This design was run with a modified .lib file in place of the original IHP SG13G2 PDK's. Gate delays, capacitances and power were changed (see the excerpt below), so these are not the results of the original IHP SG13G2. The PDK's .lef, .gds and wire RC files are unchanged.

<file path="src/rtl/dmem_arbiter.sv">
// rtl/dmem_arbiter.sv - two-requester data-memory port arbiter with bounded-burst fairness
//
// Ports:
//   clk_in, reset (async, active-low)
//   req/we/addr/wdata 0,1   : requester 0 = CPU load/store, requester 1 = loader/debug
//   gnt0/gnt1               : access issued to memory this cycle (combinational)
//   rvalid0/rvalid1, rdata  : read return, one cycle after a read grant
//   cpu_stall               : CPU requesting but not granted
//   mem_cs/we/addr/wdata    : memory command, zero when nothing is granted
//   mem_rdata               : synchronous-read memory output
module dmem_arbiter #(
    parameter int ADDR_W    = 11,
    parameter int DATA_W    = 32,
    parameter int BURST_MAX = 4
) (
    input  logic              clk_in,
    input  logic              reset,
    input  logic              req0,
    input  logic              we0,
    input  logic [ADDR_W-1:0] addr0,
    input  logic [DATA_W-1:0] wdata0,
    input  logic              req1,
    input  logic              we1,
    input  logic [ADDR_W-1:0] addr1,
    input  logic [DATA_W-1:0] wdata1,
    output logic              gnt0,
    output logic              gnt1,
    output logic              rvalid0,
    output logic              rvalid1,
    output logic [DATA_W-1:0] rdata,
    output logic              cpu_stall,
    output logic              mem_cs,
    output logic              mem_we,
    output logic [ADDR_W-1:0] mem_addr,
    output logic [DATA_W-1:0] mem_wdata,
    input  logic [DATA_W-1:0] mem_rdata
);

    typedef enum logic [1:0] {
        IDLE = 2'd0,
        OWN0 = 2'd1,
        OWN1 = 2'd2
    } owner_t;

    localparam logic [2:0] BURST_LIM = 3'(BURST_MAX);

    owner_t     owner, owner_next;
    logic [2:0] burst_cnt, burst_cnt_next;
    logic       g0_raw, g1_raw;
    logic       at_limit;

    always_ff @(posedge clk_in or negedge reset) begin
        if (!reset) begin
            owner     <= IDLE;
            burst_cnt <= 3'd0;
        end else begin
            owner     <= owner_next;
            burst_cnt <= burst_cnt_next;
        end
    end

    assign at_limit = (burst_cnt == BURST_LIM);

    always_comb begin
        g0_raw         = 1'b0;
        g1_raw         = 1'b0;
        owner_next     = IDLE;
        burst_cnt_next = 3'd0;

        // The owner keeps the port while the other side is idle, or while it
        // has not yet used up its burst allowance under contention.
        case (owner)
            OWN0: begin
                if (req0 && (!req1 || !at_limit)) g0_raw = 1'b1;
                else if (req1)                    g1_raw = 1'b1;
            end
            OWN1: begin
                if (req1 && (!req0 || !at_limit)) g1_raw = 1'b1;
                else if (req0)                    g0_raw = 1'b1;
            end
            default: begin
                if (req0)      g0_raw = 1'b1;
                else if (req1) g1_raw = 1'b1;
            end
        endcase

        if (g0_raw) begin
            owner_next     = OWN0;
            burst_cnt_next = (owner == OWN0) ? (at_limit ? burst_cnt : burst_cnt + 3'd1) : 3'd1;
        end else if (g1_raw) begin
            owner_next     = OWN1;
            burst_cnt_next = (owner == OWN1) ? (at_limit ? burst_cnt : burst_cnt + 3'd1) : 3'd1;
        end
    end

    // Grants are suppressed while reset is held so memory sees no access.
    assign gnt0      = g0_raw & reset;
    assign gnt1      = g1_raw & reset;
    assign cpu_stall = req0 & ~gnt0;

    assign mem_cs    = gnt0 | gnt1;
    assign mem_we    = gnt0 ? we0    : (gnt1 ? we1    : 1'b0);
    assign mem_addr  = gnt0 ? addr0  : (gnt1 ? addr1  : '0);
    assign mem_wdata = gnt0 ? wdata0 : (gnt1 ? wdata1 : '0);

    always_ff @(posedge clk_in or negedge reset) begin
        if (!reset) begin
            rvalid0 <= 1'b0;
            rvalid1 <= 1'b0;
        end else begin
            rvalid0 <= gnt0 & ~we0;
            rvalid1 <= gnt1 & ~we1;
        end
    end

    assign rdata = mem_rdata;

endmodule
</file>
<file path="config.mk">
export PLATFORM = ihp-sg13g2
export DESIGN_NAME = dmem_arbiter
export DESIGN_NICKNAME = d
export VERILOG_FILES = /design/src/rtl/dmem_arbiter.sv
export SDC_FILE = /design/constraint.sdc
export NUM_CORES = 1
export LEC_CHECK = 0
export BUFFER_PORTS_ARGS = -buffer_cell sg13g2_buf_2
export CORE_MARGIN = 20
export CORE_UTILIZATION = 33
export CTS_BUF_LIST = sg13g2_buf_16
export DETAILED_ROUTE_END_ITERATION = 16
export LIB_FILES = /design/modified/sg13g2_stdcell_typ_1p20V_25C.lib
export MAX_ROUTING_LAYER = Metal4
export PLACE_DENSITY = 0.79
export REMOVE_ABC_BUFFERS = 1
export SYNTH_ARGS = -nofsm -noshare
export SYNTH_HDL_FRONTEND = slang
export SYNTH_SLANG_ARGS = --single-unit
</file>
<file path="constraint.sdc">
create_clock -name clk_in -period 1 [get_ports clk_in]
set_clock_uncertainty 0.15 [all_clocks]
set_input_delay 0.2 -clock clk_in [delete_from_list [all_inputs] [get_ports clk_in]]
set_output_delay 0.2 -clock clk_in [all_outputs]
set_load 0.02 [all_outputs]
</file>
<file path="ihp-sg13g2_excerpts/config.mk">
# Some lines of ihp-sg13g2/config.mk
# The design's config.mk overrides what is set with ?=.
export DONT_USE_CELLS += \
sg13g2_lgcp_1 \
sg13g2_sighold \
sg13g2_slgcp_1 \
sg13g2_dfrbp_2
export CORE_MARGIN ?= 17.5
export PLACE_DENSITY ?= 0.65
export MIN_ROUTING_LAYER    ?= Metal2
export MAX_ROUTING_LAYER    ?= Metal5
</file>
<file path="ihp-sg13g2_excerpts/tech.lef">
# Some lines of ihp-sg13g2/lef/sg13g2_tech.lef
LAYER Metal1
  TYPE ROUTING ;
  DIRECTION HORIZONTAL ;
  PITCH 0.42 ;
  WIDTH 0.16 ;
END Metal1
LAYER Metal2
  TYPE ROUTING ;
  DIRECTION VERTICAL ;
  PITCH 0.48 ;
  WIDTH 0.20 ;
END Metal2
LAYER Metal3
  TYPE ROUTING ;
  DIRECTION HORIZONTAL ;
  PITCH 0.42 ;
  WIDTH 0.20 ;
END Metal3
LAYER Metal4
  TYPE ROUTING ;
  DIRECTION VERTICAL ;
  PITCH 0.48 ;
  WIDTH 0.20 ;
END Metal4
LAYER Metal5
  TYPE ROUTING ;
  DIRECTION HORIZONTAL ;
  PITCH 0.42 ;
  WIDTH 0.20 ;
END Metal5
# Some lines of ihp-sg13g2/lef/sg13g2_stdcell.lef
SITE CoreSite
  CLASS CORE ;
  SIZE 0.48 BY 3.78 ;
END CoreSite
</file>
<file path="ihp-sg13g2_excerpts/setRC.tcl">
# Some lines of ihp-sg13g2/setRC.tcl
# kohm/um and pF/um, for estimates until the routed wires are extracted.
set_layer_rc -layer Metal2 -resistance 2.53519E-03 -capacitance 1.69121E-04
set_layer_rc -layer Metal3 -resistance 1.54329E-03 -capacitance 1.82832E-04
set_layer_rc -layer Metal4 -resistance 6.31424E-04 -capacitance 1.66454E-04
set_layer_rc -layer Metal5 -resistance 6.84051E-04 -capacitance 8.57431E-05
set_wire_rc -signal -resistance 2.07259E-03 -capacitance 1.73072E-04
set_wire_rc -clock -resistance 2.48603E-03 -capacitance 1.44812E-04
</file>
<file path="ihp-sg13g2_excerpts/modified/cells.lib">
/* Modified .lib (not the original IHP SG13G2 values) */
/* Excerpt of the modified library that the flow read. It holds, for a selection of cell families,
   the type with the most total area after synthesis. It also covers part of the worst setup path
   after layout. Delay tables are given for some arcs of that path, cut to the rows and columns near
   its slews and loads. Where several tables fit an arc's edges, the slowest sets its delay; tables
   that set no delay on this path are left out. Further tables are examples, with their first few
   index points only. Everything else is left out. */
/* /design/modified/sg13g2_stdcell_typ_1p20V_25C.lib (modified) */
library (sg13g2_stdcell_typ_1p20V_25C) {
  delay_model : table_lookup;
  capacitive_load_unit (1,pf);
  leakage_power_unit : "1pW";
  time_unit : "1ns";
  voltage_unit : "1V";
  input_threshold_pct_fall : 50;
  input_threshold_pct_rise : 50;
  nom_voltage : 1.2;
  output_threshold_pct_fall : 50;
  output_threshold_pct_rise : 50;
  slew_lower_threshold_pct_fall : 20;
  slew_lower_threshold_pct_rise : 20;
  slew_upper_threshold_pct_fall : 80;
  slew_upper_threshold_pct_rise : 80;
  power_lut_template (POWER_7x7ds1) {
    variable_1 : input_transition_time;
    variable_2 : total_output_net_capacitance;
  }
  lu_table_template (TIMING_DELAY_7x7ds1) {
    variable_1 : input_net_transition;
    variable_2 : total_output_net_capacitance;
  }
  power_lut_template (passive_POWER_7x1ds1) {
    variable_1 : input_transition_time;
  }
  cell (sg13g2_a21o_1) {
    area : 12.7008;
    cell_leakage_power : 90.2287;
    pin (X) {
      direction : "output";
      function : "((A1*A2)+B1)";
      max_capacitance : 0.3;
      timing () {
        related_pin : "B1";
        timing_sense : positive_unate;
        timing_type : combinational;
        when : "(A1 * !A2)";
        cell_rise (TIMING_DELAY_7x7ds1) {
          index_1 ("0.174, 0.3294");
          index_2 ("0.001, 0.0234, 0.039");
          values ( \
            "0.067084, 0.110597, 0.13752", \
            "0.0854689, 0.13193, 0.158815" \
          );
        }
      }
      internal_power () {
        related_pin : "B1";
        rise_power (POWER_7x7ds1) {
          index_1 ("0.0186, 0.0966, 0.174");
          index_2 ("0.001, 0.0234");
          values ( \
            "0.00528143, 0.00563309", \
            "0.00498057, 0.00527902", \
            "0.00498656, 0.00518531" \
          );
        }
      }
    }
    pin (A1) {
      direction : "input";
      capacitance : 0.00282628;
    }
    pin (A2) {
      direction : "input";
      capacitance : 0.00291963;
    }
    pin (B1) {
      direction : "input";
      capacitance : 0.0027369;
    }
  }
  cell (sg13g2_and2_1) {
    area : 9.072;
    cell_leakage_power : 88.0704;
    pin (X) {
      direction : "output";
      function : "(A*B)";
      max_capacitance : 0.3;
    }
    pin (A) {
      direction : "input";
      capacitance : 0.00185607;
    }
    pin (B) {
      direction : "input";
      capacitance : 0.00185137;
    }
  }
  cell (sg13g2_and2_2) {
    area : 10.8864;
    pin (X) {
      direction : "output";
      function : "(A*B)";
      max_capacitance : 0.6;
      timing () {
        related_pin : "A";
        timing_sense : positive_unate;
        timing_type : combinational;
        cell_rise (TIMING_DELAY_7x7ds1) {
          index_1 ("0.0186, 0.0966, 0.174");
          index_2 ("0.001, 0.0468");
          values ( \
            "0.0541733, 0.105539", \
            "0.0781717, 0.130093", \
            "0.0953482, 0.148526" \
          );
        }
      }
    }
    pin (A) {
      direction : "input";
      capacitance : 0.00185321;
    }
    pin (B) {
      direction : "input";
      capacitance : 0.00186385;
    }
  }
  cell (sg13g2_buf_1) {
    area : 7.2576;
    cell_leakage_power : 62.8807;
    pin (X) {
      direction : "output";
      function : "A";
      max_capacitance : 0.3;
      timing () {
        related_pin : "A";
        timing_sense : positive_unate;
        timing_type : combinational;
        cell_rise (TIMING_DELAY_7x7ds1) {
          index_1 ("0.0186, 0.0966");
          index_2 ("0.001, 0.0234");
          values ( \
            "0.0467188, 0.108396", \
            "0.0779958, 0.140274" \
          );
        }
      }
    }
    pin (A) {
      direction : "input";
      capacitance : 0.00160701;
    }
  }
  cell (sg13g2_buf_8) {
    area : 23.5872;
    pin (X) {
      direction : "output";
      function : "A";
      max_capacitance : 2.4;
      timing () {
        related_pin : "A";
        timing_sense : positive_unate;
        timing_type : combinational;
        cell_rise (TIMING_DELAY_7x7ds1) {
          index_1 ("0.0186, 0.0966, 0.174");
          index_2 ("0.001, 0.1872");
          values ( \
            "0.0525182, 0.120988", \
            "0.0880578, 0.157633", \
            "0.111179, 0.182601" \
          );
        }
      }
    }
    pin (A) {
      direction : "input";
      capacitance : 0.0060817;
    }
  }
  cell (sg13g2_dfrbpq_1) {
    area : 48.9888;
    cell_leakage_power : 275.679;
    pin (Q) {
      direction : "output";
      function : "IQ";
      max_capacitance : 0.3;
      timing () {
        related_pin : "CLK";
        timing_sense : non_unate;
        timing_type : rising_edge;
        cell_rise (TIMING_DELAY_7x7ds1) {
          index_1 ("0.0186, 0.0966");
          index_2 ("0.001, 0.0234, 0.039");
          values ( \
            "0.104729, 0.148443, 0.177464", \
            "0.129902, 0.174, 0.2031" \
          );
        }
      }
    }
    pin (CLK) {
      direction : "input";
      capacitance : 0.00204956;
      internal_power () {
        rise_power (passive_POWER_7x1ds1) {
          index_1 ("0.0186, 0.0966, 0.174");
          values ( \
            "0.00651761, 0.00628969, 0.00630527" \
          );
        }
      }
    }
    pin (D) {
      direction : "input";
      capacitance : 0.00105052;
    }
    pin (RESET_B) {
      direction : "input";
      capacitance : 0.00376413;
    }
    ff (IQ,IQN) {
      clear : "RESET_B'";
      clocked_on : "CLK";
      next_state : "D";
    }
  }
  cell (sg13g2_inv_8) {
    area : 18.144;
    cell_leakage_power : 297.244;
    pin (Y) {
      direction : "output";
      function : "!(A)";
      max_capacitance : 2.4;
      timing () {
        related_pin : "A";
        timing_sense : negative_unate;
        timing_type : combinational;
        cell_rise (TIMING_DELAY_7x7ds1) {
          index_1 ("0.0186, 0.0966, 0.174");
          index_2 ("0.001, 0.1872");
          values ( \
            "0.0096357, 0.0499305", \
            "0.0177293, 0.0749388", \
            "0.0215959, 0.0947912" \
          );
        }
      }
    }
    pin (A) {
      direction : "input";
      capacitance : 0.0170625;
    }
  }
  cell (sg13g2_nand2_1) {
    area : 7.2576;
    cell_leakage_power : 60.1217;
    pin (Y) {
      direction : "output";
      function : "!(A*B)";
      max_capacitance : 0.3;
      timing () {
        related_pin : "B";
        timing_sense : negative_unate;
        timing_type : combinational;
        cell_fall (TIMING_DELAY_7x7ds1) {
          index_1 ("0.0186, 0.0966");
          index_2 ("0.001, 0.0234, 0.039");
          values ( \
            "0.0210365, 0.076905, 0.115115", \
            "0.0358166, 0.099036, 0.137717" \
          );
        }
      }
    }
    pin (A) {
      direction : "input";
      capacitance : 0.00227988;
    }
    pin (B) {
      direction : "input";
      capacitance : 0.00235271;
    }
  }
  cell (sg13g2_nor3_1) {
    area : 9.072;
    cell_leakage_power : 95.0841;
    pin (Y) {
      direction : "output";
      function : "!(A+B+C)";
      max_capacitance : 0.3;
      timing () {
        related_pin : "C";
        timing_sense : negative_unate;
        timing_type : combinational;
        cell_rise (TIMING_DELAY_7x7ds1) {
          index_1 ("0.0186, 0.0966");
          index_2 ("0.001, 0.0234, 0.039");
          values ( \
            "0.0610167, 0.284052, 0.435694", \
            "0.0887201, 0.316705, 0.468942" \
          );
        }
      }
      internal_power () {
        related_pin : "C";
        rise_power (POWER_7x7ds1) {
          index_1 ("0.0186, 0.0966");
          index_2 ("0.001, 0.0234");
          values ( \
            "0.00343852, 0.00381676", \
            "0.00328226, 0.00356842" \
          );
        }
      }
    }
    pin (A) {
      direction : "input";
      capacitance : 0.00273999;
    }
    pin (B) {
      direction : "input";
      capacitance : 0.00275026;
    }
    pin (C) {
      direction : "input";
      capacitance : 0.00263787;
    }
  }
  cell (sg13g2_o21ai_1) {
    area : 9.072;
    cell_leakage_power : 97.5128;
    pin (Y) {
      direction : "output";
      function : "!((A1+A2)*B1)";
      max_capacitance : 0.3;
      timing () {
        related_pin : "A1";
        timing_sense : negative_unate;
        timing_type : combinational;
        cell_rise (TIMING_DELAY_7x7ds1) {
          index_1 ("0.0186, 0.0966");
          index_2 ("0.001, 0.0234, 0.039");
          values ( \
            "0.0447838, 0.14983, 0.221759", \
            "0.0638834, 0.171541, 0.24366" \
          );
        }
      }
    }
    pin (A1) {
      direction : "input";
      capacitance : 0.00252866;
    }
    pin (A2) {
      direction : "input";
      capacitance : 0.00250545;
    }
    pin (B1) {
      direction : "input";
      capacitance : 0.00240722;
    }
  }
  cell (sg13g2_xnor2_1) {
    area : 14.5152;
    cell_leakage_power : 183.081;
    pin (Y) {
      direction : "output";
      function : "!(A^B)";
      max_capacitance : 0.3;
      timing () {
        related_pin : "A";
        timing_sense : non_unate;
        timing_type : combinational;
        cell_rise (TIMING_DELAY_7x7ds1) {
          index_1 ("0.0186, 0.0966");
          index_2 ("0.001, 0.0234, 0.039");
          values ( \
            "0.0320937, 0.109985, 0.163045", \
            "0.0483433, 0.128964, 0.182239" \
          );
        }
      }
    }
    pin (A) {
      direction : "input";
      capacitance : 0.00393525;
    }
    pin (B) {
      direction : "input";
      capacitance : 0.00356182;
    }
  }
}
</file>
# results with the modified .lib
# [Word-level counts from Yosys, hierarchy flattened]
# Index checks and enable logic that the tools add are counted.
[totals] word_cells=46 register_bits=7
[op_classes] mux=22 bitwise_logic=9 reduce_logical=7 add_sub_neg=1 n_eq_ne=3
[ops] cell="32-bit 2-to-1 mux" n=2
[ops] cell="11-bit 2-to-1 mux" n=2
[ops] cell="3-bit 2-to-1 mux" n=5
[ops] cell="1-bit 2-to-1 mux" n=9
[ops] cell="1-bit AND" n=5
[ops] cell="2-bit 2-to-1 mux" n=2
[ops] cell="1-bit one-hot mux with 2 select lines" n=2
[ops] cell="3-bit by 1-bit adder with 3-bit output (second input constant)" n=1
[ops] cell="3-bit equality test (second input constant)" n=1
[ops] cell="1-bit zero test" n=3
[ops] cell="1-bit inverter" n=3
[ops] cell="2-bit by 1-bit equality test with 1-bit output (second input constant)" n=1
[ops] cell="2-bit equality test (second input constant)" n=1
[ops] cell="1-bit logical AND" n=2
[ops] cell="1-bit logical OR" n=2
[ops] cell="1-bit OR" n=1

# [Longest topological paths before layout]
[depth] ltp_word=9 ltp_mapped=7 mapped_depth_nobuf=4

# [Worst setup path before layout]
# No wires, ideal clock.
[synth_timing] path_kind="input-to-output" from="input req0" to="output mem_wdata[22]" stages=7 arrival_ps=774 setup_slack_ps=-124 cell_sequence="buf_16 inv_8 nor4_2 nor3_2 buf_8 buf_16 a21o_1"
[synth_between] elab_chain_len=8
[synth_rtl] item="from (decl)" line_no="18" text="input logic req0,"
[synth_rtl] item="1-bit zero test" line_no="78" text="if (req1 && (!req0 || !at_limit)) g1_raw = 1'b1;"
[synth_rtl] item="1-bit logical OR" line_no="78"
[synth_rtl] item="1-bit logical AND" line_no="78"
[synth_rtl] item="1-bit 2-to-1 mux" line_no="78"
[synth_rtl] item="1-bit one-hot mux with 2 select lines *" line_no="72" text="case (owner)"
[synth_rtl] item="1-bit AND *" line_no="98" text="assign gnt1 = g1_raw & reset;"
[synth_rtl] item="net gnt1" line_no="27" text="output logic gnt1,"
[synth_rtl] item="32-bit 2-to-1 mux * (2 in series)" line_no="104" text="assign mem_wdata = gnt0 ? wdata0 : (gnt1 ? wdata1 : '0);"
[synth_rtl] item="to (decl)" line_no="35" text="output logic [DATA_W-1:0] mem_wdata,"
# The timed path passes the listed nets; every way through them passes the cells marked *.

# [Worst setup path after layout]
[layout_timing] from="input req0" to="output mem_wdata[3]"
[layout_between] elab_chain_len=8
[layout_rtl] item="1-bit zero test" line_no="78"
[layout_rtl] item="1-bit logical OR" line_no="78"
[layout_rtl] item="1-bit logical AND" line_no="78"
[layout_rtl] item="1-bit 2-to-1 mux" line_no="78"
[layout_rtl] item="1-bit one-hot mux with 2 select lines" line_no="72"
[layout_rtl] item="1-bit AND" line_no="98"
[layout_rtl] item="32-bit 2-to-1 mux" line_no="104"
[layout_rtl] item="32-bit 2-to-1 mux *" line_no="104"
# Mark *: on every way between the ends. The rest lies on a longest branch, timed or not.

# [The excerpt's cells in the synthesized netlist]
[synth_cell_usage] cell_type="a21o_1" n=45 total_area_um2=571.5
[synth_cell_usage] cell_type="nor3_1" n=47 total_area_um2=426.4
[synth_cell_usage] cell_type="dfrbpq_1" n=7 total_area_um2=342.9
[synth_cell_usage] cell_type="nand2_1" n=47 total_area_um2=341.1
[synth_cell_usage] cell_type="buf_1" n=37 total_area_um2=268.5
[synth_cell_usage] cell_type="buf_8" n=3 total_area_um2=70.8
[synth_cell_usage] cell_type="and2_1" n=3 total_area_um2=27.2
[synth_cell_usage] cell_type="inv_8" n=1 total_area_um2=18.1
[synth_cell_usage] cell_type="xnor2_1" n=1 total_area_um2=14.5
[synth_cell_usage] cell_type="o21ai_1" n=1 total_area_um2=9.1
[synth_cell_usage] cell_type="other types (18)" n=42 total_area_um2=622.3
[synth_cell_usage] cell_type="total" n=234 total_area_um2=2712.5

# [Cell delays on the worst setup path of the routed design]
# Extracted parasitics: loads include the wires, and delays are computed at the effective capacitance, not at the whole load.
[layout_launch] path_kind="input-to-output" input_arrival_ns=0.2000
[layout_arcs] cell_type="buf_2" arc="A->X" edge_in_out="rise->rise" input_wire_delay_ns=0.0000 in_slew_ns=0.0001 output_load_pF=0.0209 arc_delay_ns=0.0728 t_out_ns=0.2728
[layout_arcs] cell_type="buf_1" arc="A->X" edge_in_out="rise->rise" input_wire_delay_ns=0.0000 in_slew_ns=0.0486 output_load_pF=0.0051 arc_delay_ns=0.0700 t_out_ns=0.3428
[layout_arcs] cell_type="and2_2" arc="A->X" edge_in_out="rise->rise" input_wire_delay_ns=0.0000 in_slew_ns=0.0291 output_load_pF=0.0179 arc_delay_ns=0.0762 t_out_ns=0.4191
[layout_arcs] cell_type="buf_2" arc="A->X" edge_in_out="rise->rise" input_wire_delay_ns=0.0004 in_slew_ns=0.0348 output_load_pF=0.0183 arc_delay_ns=0.0849 t_out_ns=0.5044
[layout_arcs] cell_type="buf_2" arc="A->X" edge_in_out="rise->rise" input_wire_delay_ns=0.0002 in_slew_ns=0.0448 output_load_pF=0.0182 arc_delay_ns=0.0894 t_out_ns=0.5940
[layout_arcs] cell_type="nand2_1" arc="B->Y" edge_in_out="rise->fall" input_wire_delay_ns=0.0001 in_slew_ns=0.0448 output_load_pF=0.0091 arc_delay_ns=0.0470 t_out_ns=0.6411
[layout_arcs] cell_type="nor3_1" arc="C->Y" edge_in_out="fall->rise" input_wire_delay_ns=0.0001 in_slew_ns=0.0379 output_load_pF=0.0126 arc_delay_ns=0.1838 t_out_ns=0.8250
[layout_arcs] cell_type="a21o_1" arc="B1->X" edge_in_out="rise->rise" input_wire_delay_ns=0.0003 in_slew_ns=0.2097 output_load_pF=0.0098 arc_delay_ns=0.0885 t_out_ns=0.9139
[layout_arcs] cell_type="buf_8" arc="A->X" edge_in_out="rise->rise" input_wire_delay_ns=0.0001 in_slew_ns=0.0345 output_load_pF=0.0244 arc_delay_ns=0.0683 t_out_ns=0.9823
[layout_capture] arrival_ns=0.9827 required_ns=0.6500 setup_slack_ns=-0.3327

# results with the modified .lib
==> results.py <==
metrics = {
    "setup_path": {
        "start_kind": "primary input",
        "worstPathRequired_ns": 0.65,
        "ff2ff_path_depth": 5,
        "criticalPathCategory": "in2out",
        "endpoint": "mem_wdata[3]",
        "reg2reg_slack_ns": 0,
        "critPathMaxFanout": 6,
        "worstReg2RegStart": "owner[0]",
        "timing.rr.end": "rvalid1",
        "critPathLaunch": "req0",
        "endpoint_kind": "primary output",
        "crit_arrival_ns": 0.98,
    },
    "global_routing": {
        "grt_overflow_total": 0,
        "grtUsageTotal_pct": 13.9,
        "antenna_found_initial": 0,
        "first_global_vias": 2278,
        "grt_pass1_wl_um": 18000,
        "grt_max_degree": 9,
    },
    "flow_run": {
        "maxCapViolCount": 0,
    },
    "synthesis": {
        "yosys_register_bits": 7,
        "ys.flop_type": "dfrbpq_1",
        "synthXorXnorAreaFrac_pct": 1.07,
        "synth_area_mm2": 0.00271,
        "yosys_warnings": 1,
        "syn_area_per_cell_um2": 11.6,
        "synth_area_leaders": "a21o_1, nor3_1, dfrbpq_1",
        "synth_comb_area_leader": "simple AND/OR/NAND/NOR gates",
        "synthSimpleGateAreaFrac_pct": 36.5,
        "synthTopCellsByCount": "nand2_1, nor3_1, a21o_1",
        "synth_cell_types": 28,
        "syn_inst": 234,
        "synth-compound-area-share_pct": 23.9,
        "netlist.area_leader.share_pct": 21.1,
        "synthMuxAreaShare_pct": 0,
        "seq_area_frac_synth_pct": 12.6,
        "synth_area_leader_cell": "a21o_1",
    },
    "worst_hold_path": {
        "whs_path_depth": 2,
        "hp-class": "in2reg",
    },
    "power": {
        "p_seq_share_pct": 15.1,
        "power_switching_uw": 402,
        "swShare_pct": 24.9,
        "p_clk_share_pct": 35.6,
        "pwr-share-comb_pct": 49.3,
        "internal_power_uw": 1210,
        "p_per_area_mw_per_mm2": 310,
        "leakagePower_uw": 0.155,
        "peakVddDrop_uv": 3100,
    },
    "sta": {
        "finalCriticalPeriod_ns": 1.33,
        "tightestPinTransition_ns": 0.210,
        "rsz0062_at_grt": "yes",
        "timing.final.ws_setup_ns": -0.333,
        "finalSetupViolCount": 47,
        "maxSlewViolCount": 0,
        "slew_headroom_pct": 91.6,
        "drv_fanout": 0,
        "hold_viol_final": 0,
        "post-route-period-util_pct": 133,
        "max_freq_mhz": 750,
    },
    "place": {
        "gp_congestion": 0.782,
        "dp_hpwl_um": 9520,
        "placed_cell_area_mm2": 0.00390,
        "port_buffers": 141,
    },
    "cts": {
        "htreeDepth": 1,
        "path_clk_slew_ns": 0.02,
        "clock-sinks": 7,
        "insertion_delay_ns": 0.11,
        "root_buffer": "buf_16",
        "cts_tree": "built",
        "clock_path_buffers": 2,
        "cts_buffers": 3,
    },
    "drt": {
        "antenna_left": 0,
        "dr.pass1.iters": 6,
        "wire_per_inst_um": 31.8,
        "vias": 2342,
        "post-route-drc-count": 0,
        "drt_iter0_markers": 163,
        "totalWireLength_um": 13000,
        "metal4_length_um": 766,
        "metal2_length_um": 6930,
        "vias_per_cell": 5.74,
        "detailroute.wirelength.metal3_um": 5280,
    },
    "layout": {
        "final_net_count": 533,
        "drive_gt1_share_pct": 48.0,
        "stdcell_area_mm2": 0.00519,
        "antennaDiodeCount": 0,
        "final_core_util_pct": 66.2,
        "area_growth_pct": 91.4,
    },
    "die": {
        "ioPinCount": 206,
        "fp.dieW_um": 131,
        "die_area_mm2": 0.0171,
        "die_h_um": 131,
        "core-area_mm2": 0.00785,
        "rows": 23,
        "start_util_pct": 34.6,
        "n_tap_cell": 0,
    },
    "outcome": {
        "violations": "setup timing",
        "outcome": "finished with violations",
    },
}
==> registers in the layout, summed over array words and instances, names as in the netlist <==
name	count
burst_cnt	3
rvalid1	1
owner	2
rvalid0	1
==> timing repair <==
item | CTS | global route
gates resized for setup | 95 | 17
setup buffers | 16 | 4
endpoints found under the setup margin | 48 | 50
hold buffers | 0 | 0
pin swaps | 27 | 22
==> through the flow <==
| stage | worst slack, ns | hold slack, ns | cells | TNS [ns] | total power (uW) |
|---|---|---|---|---|---|
| floorplan | -0.705 | 0.0491 | 179 | -33.27 | 457 |
| global placement | -0.257 | 0.140 | 394 | -11.06 | 758 |
| detailed placement | -0.314 | 0.143 | 394 | -12.65 | 771 |
| CTS | -0.282 | 0.0445 | 408 | -12.53 | 1570 |
| global route | -0.383 | 0.0440 | 408 | -15.91 | 1670 |
| finish | -0.333 | 0.0499 | 408 | -12.76 | 1610 |
==> critical path: stages <==
cell and delay, ns:
buf_2 0.07, buf_1 0.07, and2_2 0.08, buf_2 0.08, buf_2 0.09, nand2_1 0.05, nor3_1 0.18, a21o_1 0.09
buf_8 0.07
==> how the worst min path moves through the flow <==
stage | slack [ns] | start | end
floorplan | 0.05 | burst_cnt[0] | burst_cnt[0]
global placement | 0.14 | burst_cnt[0] | burst_cnt[0]
detailed placement | 0.14 | burst_cnt[0] | burst_cnt[0]
CTS | 0.04 | we1 | rvalid1
global route | 0.04 | we1 | rvalid1
finish | 0.05 | we1 | rvalid1
==> power by group through the flow <==
stage	clock network, uW	logic, uW	registers [uW]
3_3_place_gp	0	515	243
2_1_floorplan	0	211	246
5_1_grt	593	836	245
3_5_place_dp	0	529	242
4_1_cts	577	752	243
6_report	573	794	243
==> cells in the final DEF, fill, tap and decap left out, drive strengths merged <==
master    n
nor4      1
a221oi    2
xor2      1
nor2      4
nor2b     4
nand2b    1
nand3     3
a21oi     3
dfrbpq    7
o21ai     1
nand3b    1
nand2    47
and2      3
a21o     45
and4      1
nor3     49
a22oi     1
buf     228
xnor2     1
inv       5
==> layout make-up <==
cell class                 count  area (um^2)
fill                         399         2650
clock buffer                   3          136
timing repair buffer         225         2960
clock inverter                 1         5.44
sequential                     7          348
inverter                       4         34.5
multi-input combinational    168         1700
==> logic make-up after synthesis <==
family                 after synthesis
AND/OR/NAND/NOR                    114
flip-flops                           7
buffers and inverters               59
XOR/XNOR                             2
AO/OA/AOI/OAI                       52
==> per-layer routing <==
metal	track usage (%)	up-vias	part of all wire, %
Metal5	-	-	0
Metal4	0.631	0	5.9
Metal3	14.8	130	41
Metal2	25.8	1092	53
Metal1	-	1120	-
Note: power is estimated with default switching activity, not from simulation.
